===== config.mk =====
export PLATFORM = asap7
export DESIGN_NAME = seg_pipe_adder_flat
export DESIGN_NICKNAME = d
export VERILOG_FILES = /design/src/rtl/seg_pipe_adder_if.sv /design/src/rtl/seg_pipe_adder.sv /design/src/flat_wrapper.sv
export SDC_FILE = /design/constraint.sdc
export NUM_CORES = 1
export LEC_CHECK = 0
export BUFFER_PORTS_ARGS = -buffer_cell BUFx4_ASAP7_75t_R
export CAP_MARGIN = 15
export CORE_MARGIN = 1
export CORE_UTILIZATION = 39
export CORNER = BC
export DETAILED_ROUTE_END_ITERATION = 7
export SKIP_CTS_REPAIR_TIMING = 1
export SYNTH_ARGS = -nofsm -noshare
export SYNTH_HDL_FRONTEND = slang
export SYNTH_SLANG_ARGS = --single-unit

===== constraint.sdc =====
# times in ps, capacitances in fF
create_clock -name clk -period 350 [get_ports clk]
set_input_delay 17.5 -clock clk [delete_from_list [all_inputs] [get_ports clk]]
set_output_delay 17.5 -clock clk [all_outputs]
set_load 1 [all_outputs]

===== src/rtl/seg_pipe_adder_if.sv =====
// Operand/result handshake bundle for seg_pipe_adder.
// The master drives operands and out_ready; the slave (the adder) drives results.
interface seg_pipe_adder_if #(
  parameter int N = 32
);
  logic         in_valid;
  logic         in_ready;
  logic [N-1:0] a;
  logic [N-1:0] b;
  logic         sub;
  logic         carry_in;
  logic         flush;
  logic         out_valid;
  logic         out_ready;
  logic [N-1:0] s;
  logic         carry_out;
  logic         flag_n;
  logic         flag_z;
  logic         flag_v;

  modport master (
    output in_valid, a, b, sub, carry_in, flush, out_ready,
    input  in_ready, out_valid, s, carry_out, flag_n, flag_z, flag_v
  );

  modport slave (
    input  in_valid, a, b, sub, carry_in, flush, out_ready,
    output in_ready, out_valid, s, carry_out, flag_n, flag_z, flag_v
  );
endinterface


===== src/rtl/seg_pipe_adder.sv =====
// Carry-segmented pipelined adder/subtractor: SEG stages, each adding one N/SEG-bit slice.
// The whole pipe advances together and holds as one unit while the output is stalled.
module seg_pipe_adder #(
  parameter int N   = 32,
  parameter int SEG = 4
) (
  input  logic               clk,
  input  logic               rst,
  seg_pipe_adder_if.slave    bus
);
  localparam int W = N / SEG;

  if ((SEG < 1) || ((N % SEG) != 0)) begin : g_bad_seg
    $error("seg_pipe_adder: N must be a positive multiple of SEG");
  end

  logic [N-1:0] w_be;
  logic         w_stall;
  logic         w_adv;

  assign w_be         = bus.sub ? ~bus.b : bus.b;
  assign w_stall      = bus.out_valid & ~bus.out_ready;
  assign w_adv        = ~w_stall;
  assign bus.in_ready = ~w_stall;

  // Stage k owns sum bits [DONE-1:0] and forwards only the operand bits above DONE.
  for (genvar k = 0; k < SEG; k++) begin : g_st
    localparam int DONE = (k + 1) * W;

    logic [W-1:0]    w_sa;
    logic [W-1:0]    w_sb;
    logic            w_ci;
    logic            w_vin;
    logic [W:0]      w_sum;
    logic [DONE-1:0] w_snext;
    logic            r_v;
    logic            r_c;
    logic [DONE-1:0] r_s;

    if (k == 0) begin : g_src
      assign w_sa    = bus.a[W-1:0];
      assign w_sb    = w_be[W-1:0];
      assign w_ci    = bus.carry_in;
      assign w_vin   = bus.in_valid;
    end else begin : g_src
      assign w_sa    = g_st[k-1].g_fwd.r_a[W-1:0];
      assign w_sb    = g_st[k-1].g_fwd.r_b[W-1:0];
      assign w_ci    = g_st[k-1].r_c;
      assign w_vin   = g_st[k-1].r_v;
    end

    assign w_sum = {1'b0, w_sa} + {1'b0, w_sb} + {{W{1'b0}}, w_ci};

    if (k == 0) begin : g_snext
      assign w_snext = w_sum[W-1:0];
    end else begin : g_snext
      assign w_snext = {w_sum[W-1:0], g_st[k-1].r_s};
    end

    always_ff @(posedge clk or posedge rst) begin
      if (rst) begin
        r_v <= 1'b0;
        r_c <= 1'b0;
        r_s <= '0;
      end else begin
        if (bus.flush) begin
          r_v <= 1'b0;
        end else if (w_adv) begin
          r_v <= w_vin;
        end
        if (w_adv) begin
          r_c <= w_sum[W];
          r_s <= w_snext;
        end
      end
    end

    if (k < SEG - 1) begin : g_fwd
      logic [N-DONE-1:0] r_a;
      logic [N-DONE-1:0] r_b;
      logic [N-DONE-1:0] w_na;
      logic [N-DONE-1:0] w_nb;

      if (k == 0) begin : g_nsrc
        assign w_na = bus.a[N-1:DONE];
        assign w_nb = w_be[N-1:DONE];
      end else begin : g_nsrc
        assign w_na = g_st[k-1].g_fwd.r_a[N-k*W-1:W];
        assign w_nb = g_st[k-1].g_fwd.r_b[N-k*W-1:W];
      end

      always_ff @(posedge clk or posedge rst) begin
        if (rst) begin
          r_a <= '0;
          r_b <= '0;
        end else if (w_adv) begin
          r_a <= w_na;
          r_b <= w_nb;
        end
      end
    end

    // The top slice carries a[N-1] and be[N-1], so overflow is resolved here.
    if (k == SEG - 1) begin : g_flags
      logic r_fn;
      logic r_fz;
      logic r_fv;

      always_ff @(posedge clk or posedge rst) begin
        if (rst) begin
          r_fn <= 1'b0;
          r_fz <= 1'b0;
          r_fv <= 1'b0;
        end else if (w_adv) begin
          r_fn <= w_snext[DONE-1];
          r_fz <= (w_snext == '0);
          r_fv <= (w_sa[W-1] == w_sb[W-1]) && (w_snext[DONE-1] != w_sa[W-1]);
        end
      end
    end
  end

  assign bus.out_valid = g_st[SEG-1].r_v;
  assign bus.s         = g_st[SEG-1].r_s;
  assign bus.carry_out = g_st[SEG-1].r_c;
  assign bus.flag_n    = g_st[SEG-1].g_flags.r_fn;
  assign bus.flag_z    = g_st[SEG-1].g_flags.r_fz;
  assign bus.flag_v    = g_st[SEG-1].g_flags.r_fv;
endmodule


===== src/flat_wrapper.sv =====
// flat-port wrapper written by rule: the top's interface ports become plain ports
module seg_pipe_adder_flat 
#(
  parameter int N   = 32,
  parameter int SEG = 4
)
  (clk, rst, bus_in_valid, bus_a, bus_b, bus_sub, bus_carry_in, bus_flush, bus_out_ready, bus_in_ready, bus_out_valid, bus_s, bus_carry_out, bus_flag_n, bus_flag_z, bus_flag_v);
  seg_pipe_adder_if #(.N(N)) bus_i ();
  input  logic clk;
  input  logic rst;
  input wire logic [$bits(bus_i.in_valid)-1:0] bus_in_valid;
  input wire logic [$bits(bus_i.a)-1:0] bus_a;
  input wire logic [$bits(bus_i.b)-1:0] bus_b;
  input wire logic [$bits(bus_i.sub)-1:0] bus_sub;
  input wire logic [$bits(bus_i.carry_in)-1:0] bus_carry_in;
  input wire logic [$bits(bus_i.flush)-1:0] bus_flush;
  input wire logic [$bits(bus_i.out_ready)-1:0] bus_out_ready;
  output wire logic [$bits(bus_i.in_ready)-1:0] bus_in_ready;
  output wire logic [$bits(bus_i.out_valid)-1:0] bus_out_valid;
  output wire logic [$bits(bus_i.s)-1:0] bus_s;
  output wire logic [$bits(bus_i.carry_out)-1:0] bus_carry_out;
  output wire logic [$bits(bus_i.flag_n)-1:0] bus_flag_n;
  output wire logic [$bits(bus_i.flag_z)-1:0] bus_flag_z;
  output wire logic [$bits(bus_i.flag_v)-1:0] bus_flag_v;
  assign bus_i.in_valid = bus_in_valid;
  assign bus_i.a = bus_a;
  assign bus_i.b = bus_b;
  assign bus_i.sub = bus_sub;
  assign bus_i.carry_in = bus_carry_in;
  assign bus_i.flush = bus_flush;
  assign bus_i.out_ready = bus_out_ready;
  assign bus_in_ready = bus_i.in_ready;
  assign bus_out_valid = bus_i.out_valid;
  assign bus_s = bus_i.s;
  assign bus_carry_out = bus_i.carry_out;
  assign bus_flag_n = bus_i.flag_n;
  assign bus_flag_z = bus_i.flag_z;
  assign bus_flag_v = bus_i.flag_v;
  seg_pipe_adder #(.N(N), .SEG(SEG)) u_core (.clk(clk), .rst(rst), .bus(bus_i));
endmodule

# ---- Word-level counts from Yosys, hierarchy flattened
# Cells that the tools add are included.
dict set report op_classes {
  n_mux 9
  n_bitwise 4
  reduce_logical 2
  add_sub_neg 8
  eq_ne 3
}
# cell count
set ops {}
lappend ops {{adder 8 x 8 -> 9 bit} 4}
lappend ops {{adder 9 x 1 -> 9 bit} 4}
lappend ops {{zero test 32 bit} 1}
lappend ops {{two-way mux 32 bit} 1}
lappend ops {{NOT 32 bit} 1}
lappend ops {{two-way mux 1 bit} 8}
lappend ops {{inequality test 2 bit (second input constant)} 1}
lappend ops {{NOT 1 bit} 2}
lappend ops {{AND 1 bit} 1}
lappend ops {{== test 1 bit} 1}
lappend ops {{logical AND 1 bit} 1}
lappend ops {{inequality test 1 bit} 1}
dict set report totals {
  output_inout_bits 38
  inputBits 71
  word_cells 47
  ff_bits 187
}

# ---- Logic depth before layout (Yosys ltp)
# Gate-level depths: netlist (run 1).
dict set report logic_depth {
  depth_word 4
  ltp_mapped 13
  mapped_depth_nobuf 12
}

# ---- Least setup slack after synthesis (run 1)
# Ideal clock, no wire load.
dict set report synth_path {
  path_kind {input -> register}
  start {in bus_sub}
  end {reg u_core.g_st[0].r_s[6]}
  path_buffers 3
  slack_ps 14.5
  cell_stages 13
  setup_ps 14.7
  t_arrival_ps 320.9
  required_time_ps 335.3
  cell_sequence {BUFx2 -> BUFx2 -> BUFx2 -> XOR2x2 -> FAx1 -> INVx1 -> FAx1 -> NOR2x1 -> MAJx2 -> OA33x2 -> OA21x2 -> XOR2x2 -> OA21x2}
}
dict set report synth_via {
  elab_chain_cells 3
}
# element line
set synth_rtl {}
lappend synth_rtl {{from (decl)} flat_wrapper.sv:14} ;# input wire logic [$bits(bus_i.sub)-1:0] bus_sub;
lappend synth_rtl {{two-way mux 32 bit} seg_pipe_adder.sv:21} ;# assign w_be = bus.sub ? ~bus.b : bus.b;
lappend synth_rtl {{adder 8 x 8 -> 9 bit} seg_pipe_adder.sv:52} ;# assign w_sum = {1'b0, w_sa} + {1'b0, w_sb} + {{W{1'b0}}, w_ci};
lappend synth_rtl {{adder 9 x 1 -> 9 bit} seg_pipe_adder.sv:52}
lappend synth_rtl {{to (signal assigned)} seg_pipe_adder.sv:73} ;# r_s <= w_snext;
lappend synth_rtl {{to (decl)} seg_pipe_adder.sv:38} ;# logic [DONE-1:0] r_s;
# No other way between the ends.
# A chain may end at the register's enable or synchronous reset.

# ---- Worst setup path in the final report (run 1)
dict set report layout_path {
  start {reg u_core.g_st[1].g_fwd.r_a[0]}
  end {reg u_core.g_st[2].r_c}
}
dict set report layout_via {
  elab_chain_cells 2
}
# element line
set layout_rtl {}
lappend layout_rtl {{from (decl)} seg_pipe_adder.sv:79} ;# logic [N-DONE-1:0] r_a;
lappend layout_rtl {{from (signal assigned)} seg_pipe_adder.sv:97} ;# r_a <= w_na;
lappend layout_rtl {{adder 8 x 8 -> 9 bit} seg_pipe_adder.sv:52}
lappend layout_rtl {{adder 9 x 1 -> 9 bit} seg_pipe_adder.sv:52}
lappend layout_rtl {{to (signal assigned)} seg_pipe_adder.sv:72} ;# r_c <= w_sum[W];
lappend layout_rtl {{to (decl)} seg_pipe_adder.sv:37} ;# logic r_c;
# No other way between the ends.

==> impl_metrics.ini, run 1 <==
[route]
drtIter0Drc = 153
antenna_left = 0
m4_length_um = 161
drc_errors = 0
dr_wl_m3_um = 1160
viasPerCell = 6.23
vias = 9005
drt_pre_antenna_iters = 4
routedWlPerCell_um = 1.75
wl_um = 2530
wl_m2_um = 1140

[placed_design]
place_congestion = 0.552
dp_hpwl_um = 1770
dp.cells = 1278
io_buffer_count = 108

[global_routing]
grt_start_max_net_pins = 102
first_global_vias = 7801
grt_usage_pct = 7.05
grt_pass1_wl_um = 4040
grt_overflow = 0

[die]
die_area_sq_um = 443
rows = 70
core-area_sq_um = 359
die_w_um = 21.1
die_h_um = 21.1
start_util_pct = 39.4
ios = 109

[outcome]
status = finished with violations
violations = negative hold slack

[synth]
netlist_top_cells_count = DFFASRHQNx1 (186), AND2x2 (85), AOI21x1 (77)
syn_area_per_cell_sq_um = 0.160
synth_top_cell_area_share_pct = 49.8
synth.area.top_cells = DFFASRHQNx1 (50%), AOI21x1 (6.3%), AND2x2 (5.3%)
yosys.area.top_type = DFFASRHQNx1
yosysMostFrequentCell = DFFASRHQNx1
ys_ff_latch = 186
yosysWarnings = 1
ys_seq_area_share_pct = 49.8
synth_flop_cell = DFFASRHQNx1
netlist_instances = 885
async_flop_share_pct = 100
netlist_area_sq_um = 142
synthDistinctLibCells = 37

[sta]
fin_crit_sh_pct = 82.8
max_freq_mhz = 3450
fin_hold_ws_ps = -1.59
rsz0062_at_grt = false
layout_min_cycle_time_ps = 290
setup_viol_count_final = 0
worst_pin_slew_ps = 184
drv_slew = 0
finalSetupTns_ps = 0
max_slew_margin_pct = 42.5
finClkSkew_ps = 4.66
final_hold_viol_count = 1

[clock_tree]
cts_root_buf = BUFx4
cts-root-to-sink-buffers = 2
htree_levels = 4
cts_buffers = 17
insertion_delay_ps = 64
clock-sinks = 186
cts_tree = done
clkTransAtPathRegs_ps = 16

[final_layout]
drive_gt1_share_pct = 43.5
fin_nets = 1374
diodes = 0
fin_cells = 1446
syn_to_final_growth_pct = 25.3

[pwr]
p_comb_share_pct = 31.4
pwr-share-seq_pct = 43.4
power_leakage_nw = 89.0
switchingPower_uw = 774
p_int_mw = 1.76
ir_drop_uv = 4000
p_clk_share_pct = 25.2
power_density_nw_per_um2 = 14300
swShare_pct = 30.6

[setup_path]
crit_type = reg -> reg
start_kind = flop
crit_path_end_kind = flop
critical_path_required_ps = 398
crit_fanout = 2
crit_arrival_ps = 338

[run]
cap_violations = 0

[min_path]
hold_class = in -> async
[stage by stage]
step,util [%],power [mW],worst slack (ps),hold slack (ps),instance area [sq um]
floorplan,-,1.67,14.5,11.5,150
global placement,45.2,1.88,65.9,33.1,162
detailed placement,45.2,1.88,65.2,33.1,162
CTS,46.6,2.52,59.2,-38.1,168
global route,49.4,2.62,51.3,0.117,177
finish,49.4,2.53,60.3,-1.59,177
[cells in the final DEF (no fill, tap or decap), drive strengths merged, types with 4 or more instances in the layout]
cell type,Yosys,layout
BUF,50,274
DFFASRHQN,186,186
TIEHI,1,186
AND2,85,85
INV,73,84
AOI21,77,77
AO21,63,63
NOR2,60,60
OA21,55,55
NAND2,54,54
XOR2,39,39
XNOR2,35,35
MAJ,27,27
OA211,14,14
FA,10,10
OR2,9,9
AND4,7,7
OR3,5,5
OA22,4,4
AND5,4,4
[area by class of cell]
class	instances	area (sq um)
timing repair buffer	254	22.1
tap	140	4.08
clock inverter	12	1.31
fill	1853	182
tie	186	8.14
multi-input combinational	575	64.2
sequential	186	70.5
clock buffer	20	3.79
inverter	73	3.32
[logic make-up (layout without fill, tap and decap cells)]
logic type / Yosys count / after routing / share of synthesized area [%]
other cells: 1 / 186 / 0.0309
buf+inv: 123 / 359 / 4.88
xor+xnor: 74 / 74 / 8.39
fa+ha+maj: 37 / 37 / 3.94
compound gates: 239 / 239 / 18.9
flops: 186 / 186 / 49.8
simple gates: 225 / 225 / 14.1
[power groups by stage]
stage	sequential [mW]	combinational (mW)	clock, mW
6_report	1.10	0.794	0.637
4_1_cts	1.10	0.767	0.649
3_5_place_dp	1.12	0.765	0
2_1_floorplan	1.10	0.573	0
5_1_grt	1.11	0.839	0.668
3_3_place_gp	1.12	0.760	0
[critical path, stage by stage, from the launching register on]
cell         delay (ps)
DFFASRHQNx1          40
INVx1                15
FAx1                 27
MAJx2                28
MAJx2                20
INVx1                 9
FAx1                 20
MAJx2                25
MAJx2                22
MAJx2                21
MAJx2                20
NAND2x1               7
OA21x2               18
[worst paths after layout]
check | startpoint | to | slack, ps | depth (start not counted)
setup / recovery | u_core.g_st[1].g_fwd.r_a[0] | u_core.g_st[2].r_c | 60 | 12
hold / removal | rst | u_core.bus.s[4] | -2 | 4
setup reg to reg | u_core.g_st[1].g_fwd.r_a[0] | u_core.g_st[2].r_c | 60 | 12
hold reg to reg | u_core.g_st[1].r_s[7] | u_core.g_st[2].r_s[7] | 35 | 1
max in group asynchronous | rst | u_core.bus.s[16] | 237 | 5
min in group clk | bus_a[5] | u_core.g_st[0].r_s[7] | 3 | 4
[layer usage]
| layer | vias up | part of all wire, % | global-route usage (%) |
|---|---|---|---|
| M5 | 0 | 2.4 | 1.61 |
| M2 | 5095 | 45 | 18.7 |
| M4 | 73 | 6.4 | 2.17 |
| M1 | 3505 | - | - |
| M6 | 0 | 0 | 0 |
| M7 | - | 0 | 0 |
| M3 | 332 | 46 | 12.5 |
[flip-flops by register name, indices dropped and copies added, names as in the netlist]
signal	count
u_core.g_st.g_fwd.r_a	48
u_core.g_st.g_fwd.r_b	48
u_core.g_st.r_s	48
u_core.bus.s	32
u_core.g_st.r_c	3
u_core.g_st.r_v	3
u_core.bus.carry_out	1
u_core.bus.flag_v	1
u_core.bus.flag_z	1
u_core.bus.out_valid	1
(Power assumes the default switching activity.)
==> run 2, diff against run 1 <==
- ABC_AREA: default -> 1
- clock period: 350 -> 260 ps (I/O delays scaled with it)
==> impl_metrics.ini, run 2 <==
[pwr]
switchingPower_mw = 1.07
power_leakage_nw = 89.1
swShare_pct = 32.4
p_clk_share_pct = 27.4
pwr-share-seq_pct = 41.4
power_density_nw_per_um2 = 18000
power_mw = 3.31
ir_drop_uv = 6670
p_int_mw = 2.24
p_comb_share_pct = 31.2

[clock_tree]
clock-sinks = 186
cts_buffers = 17
clkTransAtPathRegs_ps = 14
cts-root-to-sink-buffers = 2
cts_tree = done
insertion_delay_ps = 65
htree_levels = 4
cts_root_buf = BUFx4

[sta]
finClkSkew_ps = 5.29
max_slew_margin_pct = 52.1
worst_pin_slew_ps = 153
max_freq_mhz = 4080
layout_min_cycle_time_ps = 245
finalSetupTns_ps = 0
drv_slew = 0
fin_crit_sh_pct = 94.3
worst_slack_ps = 14.7
rsz0062_at_grt = false
final_hold_viol_count = 0
setup_viol_count_final = 0

[synth]
yosysWarnings = 1
yosysMostFrequentCell = DFFASRHQNx1
netlist_instances = 979
yosys.area.top_type = DFFASRHQNx1
netlist_area_sq_um = 144
netlist_top_cells_count = DFFASRHQNx1 (186), NOR2x1 (178), AO21x1 (154)
syn_area_per_cell_sq_um = 0.147
async_flop_share_pct = 100
ys_seq_area_share_pct = 49.1
synthDistinctLibCells = 31
synth_top_cell_area_share_pct = 49.1
synth_flop_cell = DFFASRHQNx1
ys_ff_latch = 186
synth.area.top_cells = DFFASRHQNx1 (49%), NOR2x1 (11%), AO21x1 (9.4%)

[global_routing]
grt_start_max_net_pins = 84
grt_usage_pct = 6.95
grt_pass1_wl_um = 4080
grt_overflow = 0
first_global_vias = 8080

[route]
routedWlPerCell_um = 1.62
drt_pre_antenna_iters = 4
antenna_left = 0
drtIter0Drc = 227
wl_um = 2570
drc_errors = 0
viasPerCell = 5.81
vias = 9229

[setup_path]
start_kind = flop
critPathMaxStageDelay_ps = 49
critical_path_required_ps = 247
crit_type = reg -> out
crit_arrival_ps = 232
cp_slowest_cell = DFFASRHQNx1
crit_path_end_kind = output pin
path_cells = NOR2x2 > INVx3 > BUFx6f > BUFx4
crit_fanout = 38

[die]
die_area_sq_um = 449
ios = 109
start_util_pct = 39.8
die_h_um = 21.2
die_w_um = 21.2
rows = 70
core-area_sq_um = 361

[placed_design]
dp_hpwl_um = 1850
place_congestion = 0.540
pre_cts_ws_ps = 23.0
io_buffer_count = 108
dp.cells = 1387

[final_layout]
fin_nets = 1516
largest_registers = u_core.g_st.g_fwd.r_a x48, u_core.g_st.g_fwd.r_b x48, u_core.g_st.r_s x48
nFillCells = 1929
syn_to_final_growth_pct = 28.0
drive_gt1_share_pct = 31.4
fin_cells = 1588
final_cell_mix = DFFASRHQNx1 (186), TIEHIx1 (186), NOR2x1 (177)
diodes = 0

[outcome]
status = finished, final reports clean

[run]
cap_violations = 0

[min_path]
hold_class = in -> reg
[run 2: path summary, 6_finish.rpt]
check | start | endpoint | slack [ps] | cells past startpoint
worst max-delay path | u_core.bus.out_valid | bus_in_ready | 15 | 4
max in group asynchronous | rst | u_core.g_st[1].g_fwd.r_a[1] | 163 | 6
worst min-delay path | bus_a[6] | u_core.g_st[0].r_s[6] | 1 | 6
worst min register to register | u_core.g_st[0].r_s[0] | u_core.g_st[1].r_s[0] | 36 | 1
min in group asynchronous | rst | u_core.g_st[1].r_s[7] | 9 | 5
worst max register to register | u_core.g_st[0].r_c | u_core.g_st[1].r_s[14] | 20 | 11
[run 2: logic make-up (layout without fill, tap and decap cells)]
| kind of cell | after synthesis | in the layout | share of synthesized area, % |
|---|---|---|---|
| simple gates | 299 | 299 | 18.7 |
| compound gates | 251 | 251 | 17.6 |
| flops | 186 | 186 | 49.1 |
| buf+inv | 171 | 455 | 6.33 |
| xor+xnor | 60 | 60 | 6.77 |
| fa+ha+maj | 11 | 11 | 1.51 |
| other cells | 1 | 186 | 0.0305 |
[run 2: metrics by stage]
stage	cell area (sq um)	hold slack [ps]	util, %
2_1_floorplan	152	15.9	-
4_1_cts	172	-37.0	47.5
3_5_place_dp	165	33.5	45.8
6_report	184	1.48	50.9
3_3_place_gp	165	33.3	45.8
5_1_grt	184	-0.663	50.9
[run 2: layout make-up]
type / instances / area, sq um / share of cell area (%)
Clock buffer: 21 / 4.08 / 2.22
Timing Repair Buffer: 297 / 25.4 / 13.8
Tie cell: 186 / 8.14 / 4.42
Sequential cell: 186 / 70.5 / 38.3
Multi-Input combinational cell: 621 / 64.0 / 34.8
Clock inverter: 11 / 2.00 / 1.09
Tap cell: 140 / 4.08 / 2.22
Inverter: 126 / 5.60 / 3.04
[run 2: critical path, delay by kind of cell (launching register included)]
family | cells | cell delay [ps]
buffers and inverters | 3 | 87
DFF | 1 | 49
and+or+nand+nor | 1 | 19
[run 2: power by group through the flow]
stage               registers, mW  clock network [mW]  logic, mW
detailed placement           1.40                   0      0.979
finish                       1.37               0.908       1.03
global placement             1.40                   0      0.974
CTS                          1.38               0.926      0.982
global route                 1.39               0.957       1.10
floorplan                    1.38                   0      0.739
[run 2: layer usage]
metal  vias to the layer above  track usage [%]  wire length (um)  share of wire, %
M1                        3754                -                 -                 -
M2                        5134             17.9              1170                46
M3                         265             12.6              1210                47
M4                          76             1.96               116               4.5
M5                           0             1.85                68               2.6
M6                           0                0                 0                 0
M7                           -                0                 0                 0
==> run 3, diff against run 2 <==
- clock period: 260 -> 230 ps (I/O delays scaled with it)
==> impl_metrics.ini, run 3 (synthesis gave the netlist of run 2 again) <==
[setup_path]
path_buf_inv = 2
critPathMaxStageDelay_ps = 45
cp_slowest_cell = DFFASRHQNx1
path_cells = INVx1 > FAx1 > OA21x2 > OAI21x1 > FAx1 > INVx1 > NAND2x1 > AOI22x1 > AO21x1 > OAI22x1
crit_type = reg -> reg
path_delay_family = compound AO/OA/AOI/OAI gates
start_kind = flop
critical_path_required_ps = 278
crit_path_end_kind = flop
crit_fanout = 4
crit_arrival_ps = 276

[run]
cap_violations = 0

[global_routing]
grt_pass1_wl_um = 4140
first_global_vias = 8069
grt_usage_pct = 7.10
grt_overflow = 0
grt_start_max_net_pins = 63

[final_layout]
fin_nets = 1559
syn_to_final_growth_pct = 30.2
final_cell_mix = BUFx2 (189), DFFASRHQNx1 (186), TIEHIx1 (186)
layout_commonest_cell = BUFx2
fin_cells = 1631
drive_gt1_share_pct = 33.5
diodes = 0
postLayoutCoreUtil_pct = 51.8
largest_registers = u_core.g_st.g_fwd.r_a x48, u_core.g_st.g_fwd.r_b x48, u_core.g_st.r_s x48

[placed_design]
dp.cells = 1402
dp_hpwl_um = 1900
place_congestion = 0.531
io_buffer_count = 108

[min_path]
hold_class = in -> async

[route]
routedWlPerCell_um = 1.65
wl_um = 2690
dr_wl_m3_um = 1270
drtIter0Drc = 206
top_layer = M5
wl_m2_um = 1190
viasPerCell = 5.88
m4_length_um = 156
drc_errors = 0
drt_pre_antenna_iters = 3
antenna_left = 0
vias = 9589

[clock_tree]
cts_buffers = 17
clock-sinks = 186
insertion_delay_ps = 66
cts_tree = done
htree_levels = 4
cts_root_buf = BUFx4
clkTransAtPathRegs_ps = 14
cts-root-to-sink-buffers = 2

[sta]
fin_crit_sh_pct = 98.9
setup_viol_count_final = 0
rsz0062_at_grt = true
drv_slew = 0
fin_hold_ws_ps = -2.33
worst_pin_slew_ps = 176
finClkSkew_ps = 5.09
final_hold_viol_count = 3
layout_min_cycle_time_ps = 228
max_slew_margin_pct = 45.0
max_freq_mhz = 4390

[pwr]
power_density_nw_per_um2 = 20000
ir_drop_uv = 6350
power_leakage_nw = 92.3

[die]
core-area_sq_um = 361
die_area_sq_um = 449
ios = 109
die_w_um = 21.2
rows = 70
die_h_um = 21.2
start_util_pct = 39.8

[outcome]
status = finished with violations
violations = negative hold slack
[run 3: changes by cell type in the layout (fill, tap and decap cells not counted), sizes merged]
cell	delta
BUF	+42
INV	+3
CKINVDC	-2
[run 3: area by class of cell]
| type | instances | area [sq um] |
|---|---|---|
| Fill cell | 1921 | 174 |
| Inverter | 126 | 5.61 |
| Clock buffer | 20 | 3.79 |
| Tap cell | 140 | 4.08 |
| Timing Repair Buffer | 340 | 29.4 |
| Multi-Input combinational cell | 621 | 64.0 |
| Tie cell | 186 | 8.14 |
| Clock inverter | 12 | 1.50 |
| Sequential cell | 186 | 70.5 |
[run 3: where the power goes]
group	internal, mW	total (mW)	leakage (nW)	switching, mW
clock network	0.489	0.971	4.37	0.482
logic	0.661	1.22	65.8	0.555
registers	1.37	1.55	22.1	0.177
[run 3: metal layers]
layer / vias to the layer above / global-route usage [%]
M1: 3842 / -
M2: 5340 / 18.3
M3: 323 / 12.7
M4: 84 / 2.28
M5: 0 / 1.94
M6: 0 / 0
M7: - / 0
[run 3: per-stage QoR]
stage | total power, mW | setup WS [ps] | area [sq um] | TNS (ps)
after floorplan | 2.40 | -6.94 | 152 | -13.3
after global placement | 2.70 | 3.24 | 167 | 0
after detailed placement | 2.71 | 1.37 | 167 | 0
after CTS | 3.67 | -25.2 | 172 | -26.8
after global routing | 3.87 | -7.01 | 187 | -16.9
final | 3.74 | 2.42 | 187 | 0
[run 3: path summary, 6_finish.rpt]
path,endpoint,depth (start not counted),startpoint,slack [ps]
setup / recovery,u_core.g_st[1].r_s[14],10,u_core.g_st[0].r_c,2
hold / removal,u_core.g_st[0].r_s[3],4,rst,-2
setup reg to reg,u_core.g_st[1].r_s[14],10,u_core.g_st[0].r_c,2
hold reg to reg,u_core.g_st[2].g_fwd.r_b[5],1,u_core.g_st[1].g_fwd.r_b[13],37
max in group asynchronous,u_core.g_st[0].g_fwd.r_b[10],5,rst,139
min in group clk,u_core.g_st[0].g_fwd.r_b[3],5,bus_b[11],3
[run 3: worst reg2reg max path: stages, from the launching register on]
cell         delay [ps]
DFFASRHQNx1          45
INVx1                12
FAx1                 31
OA21x2               25
OAI21x1              11
FAx1                 18
INVx1                13
NAND2x1              14
AOI22x1              14
AO21x1               21
OAI22x1               9
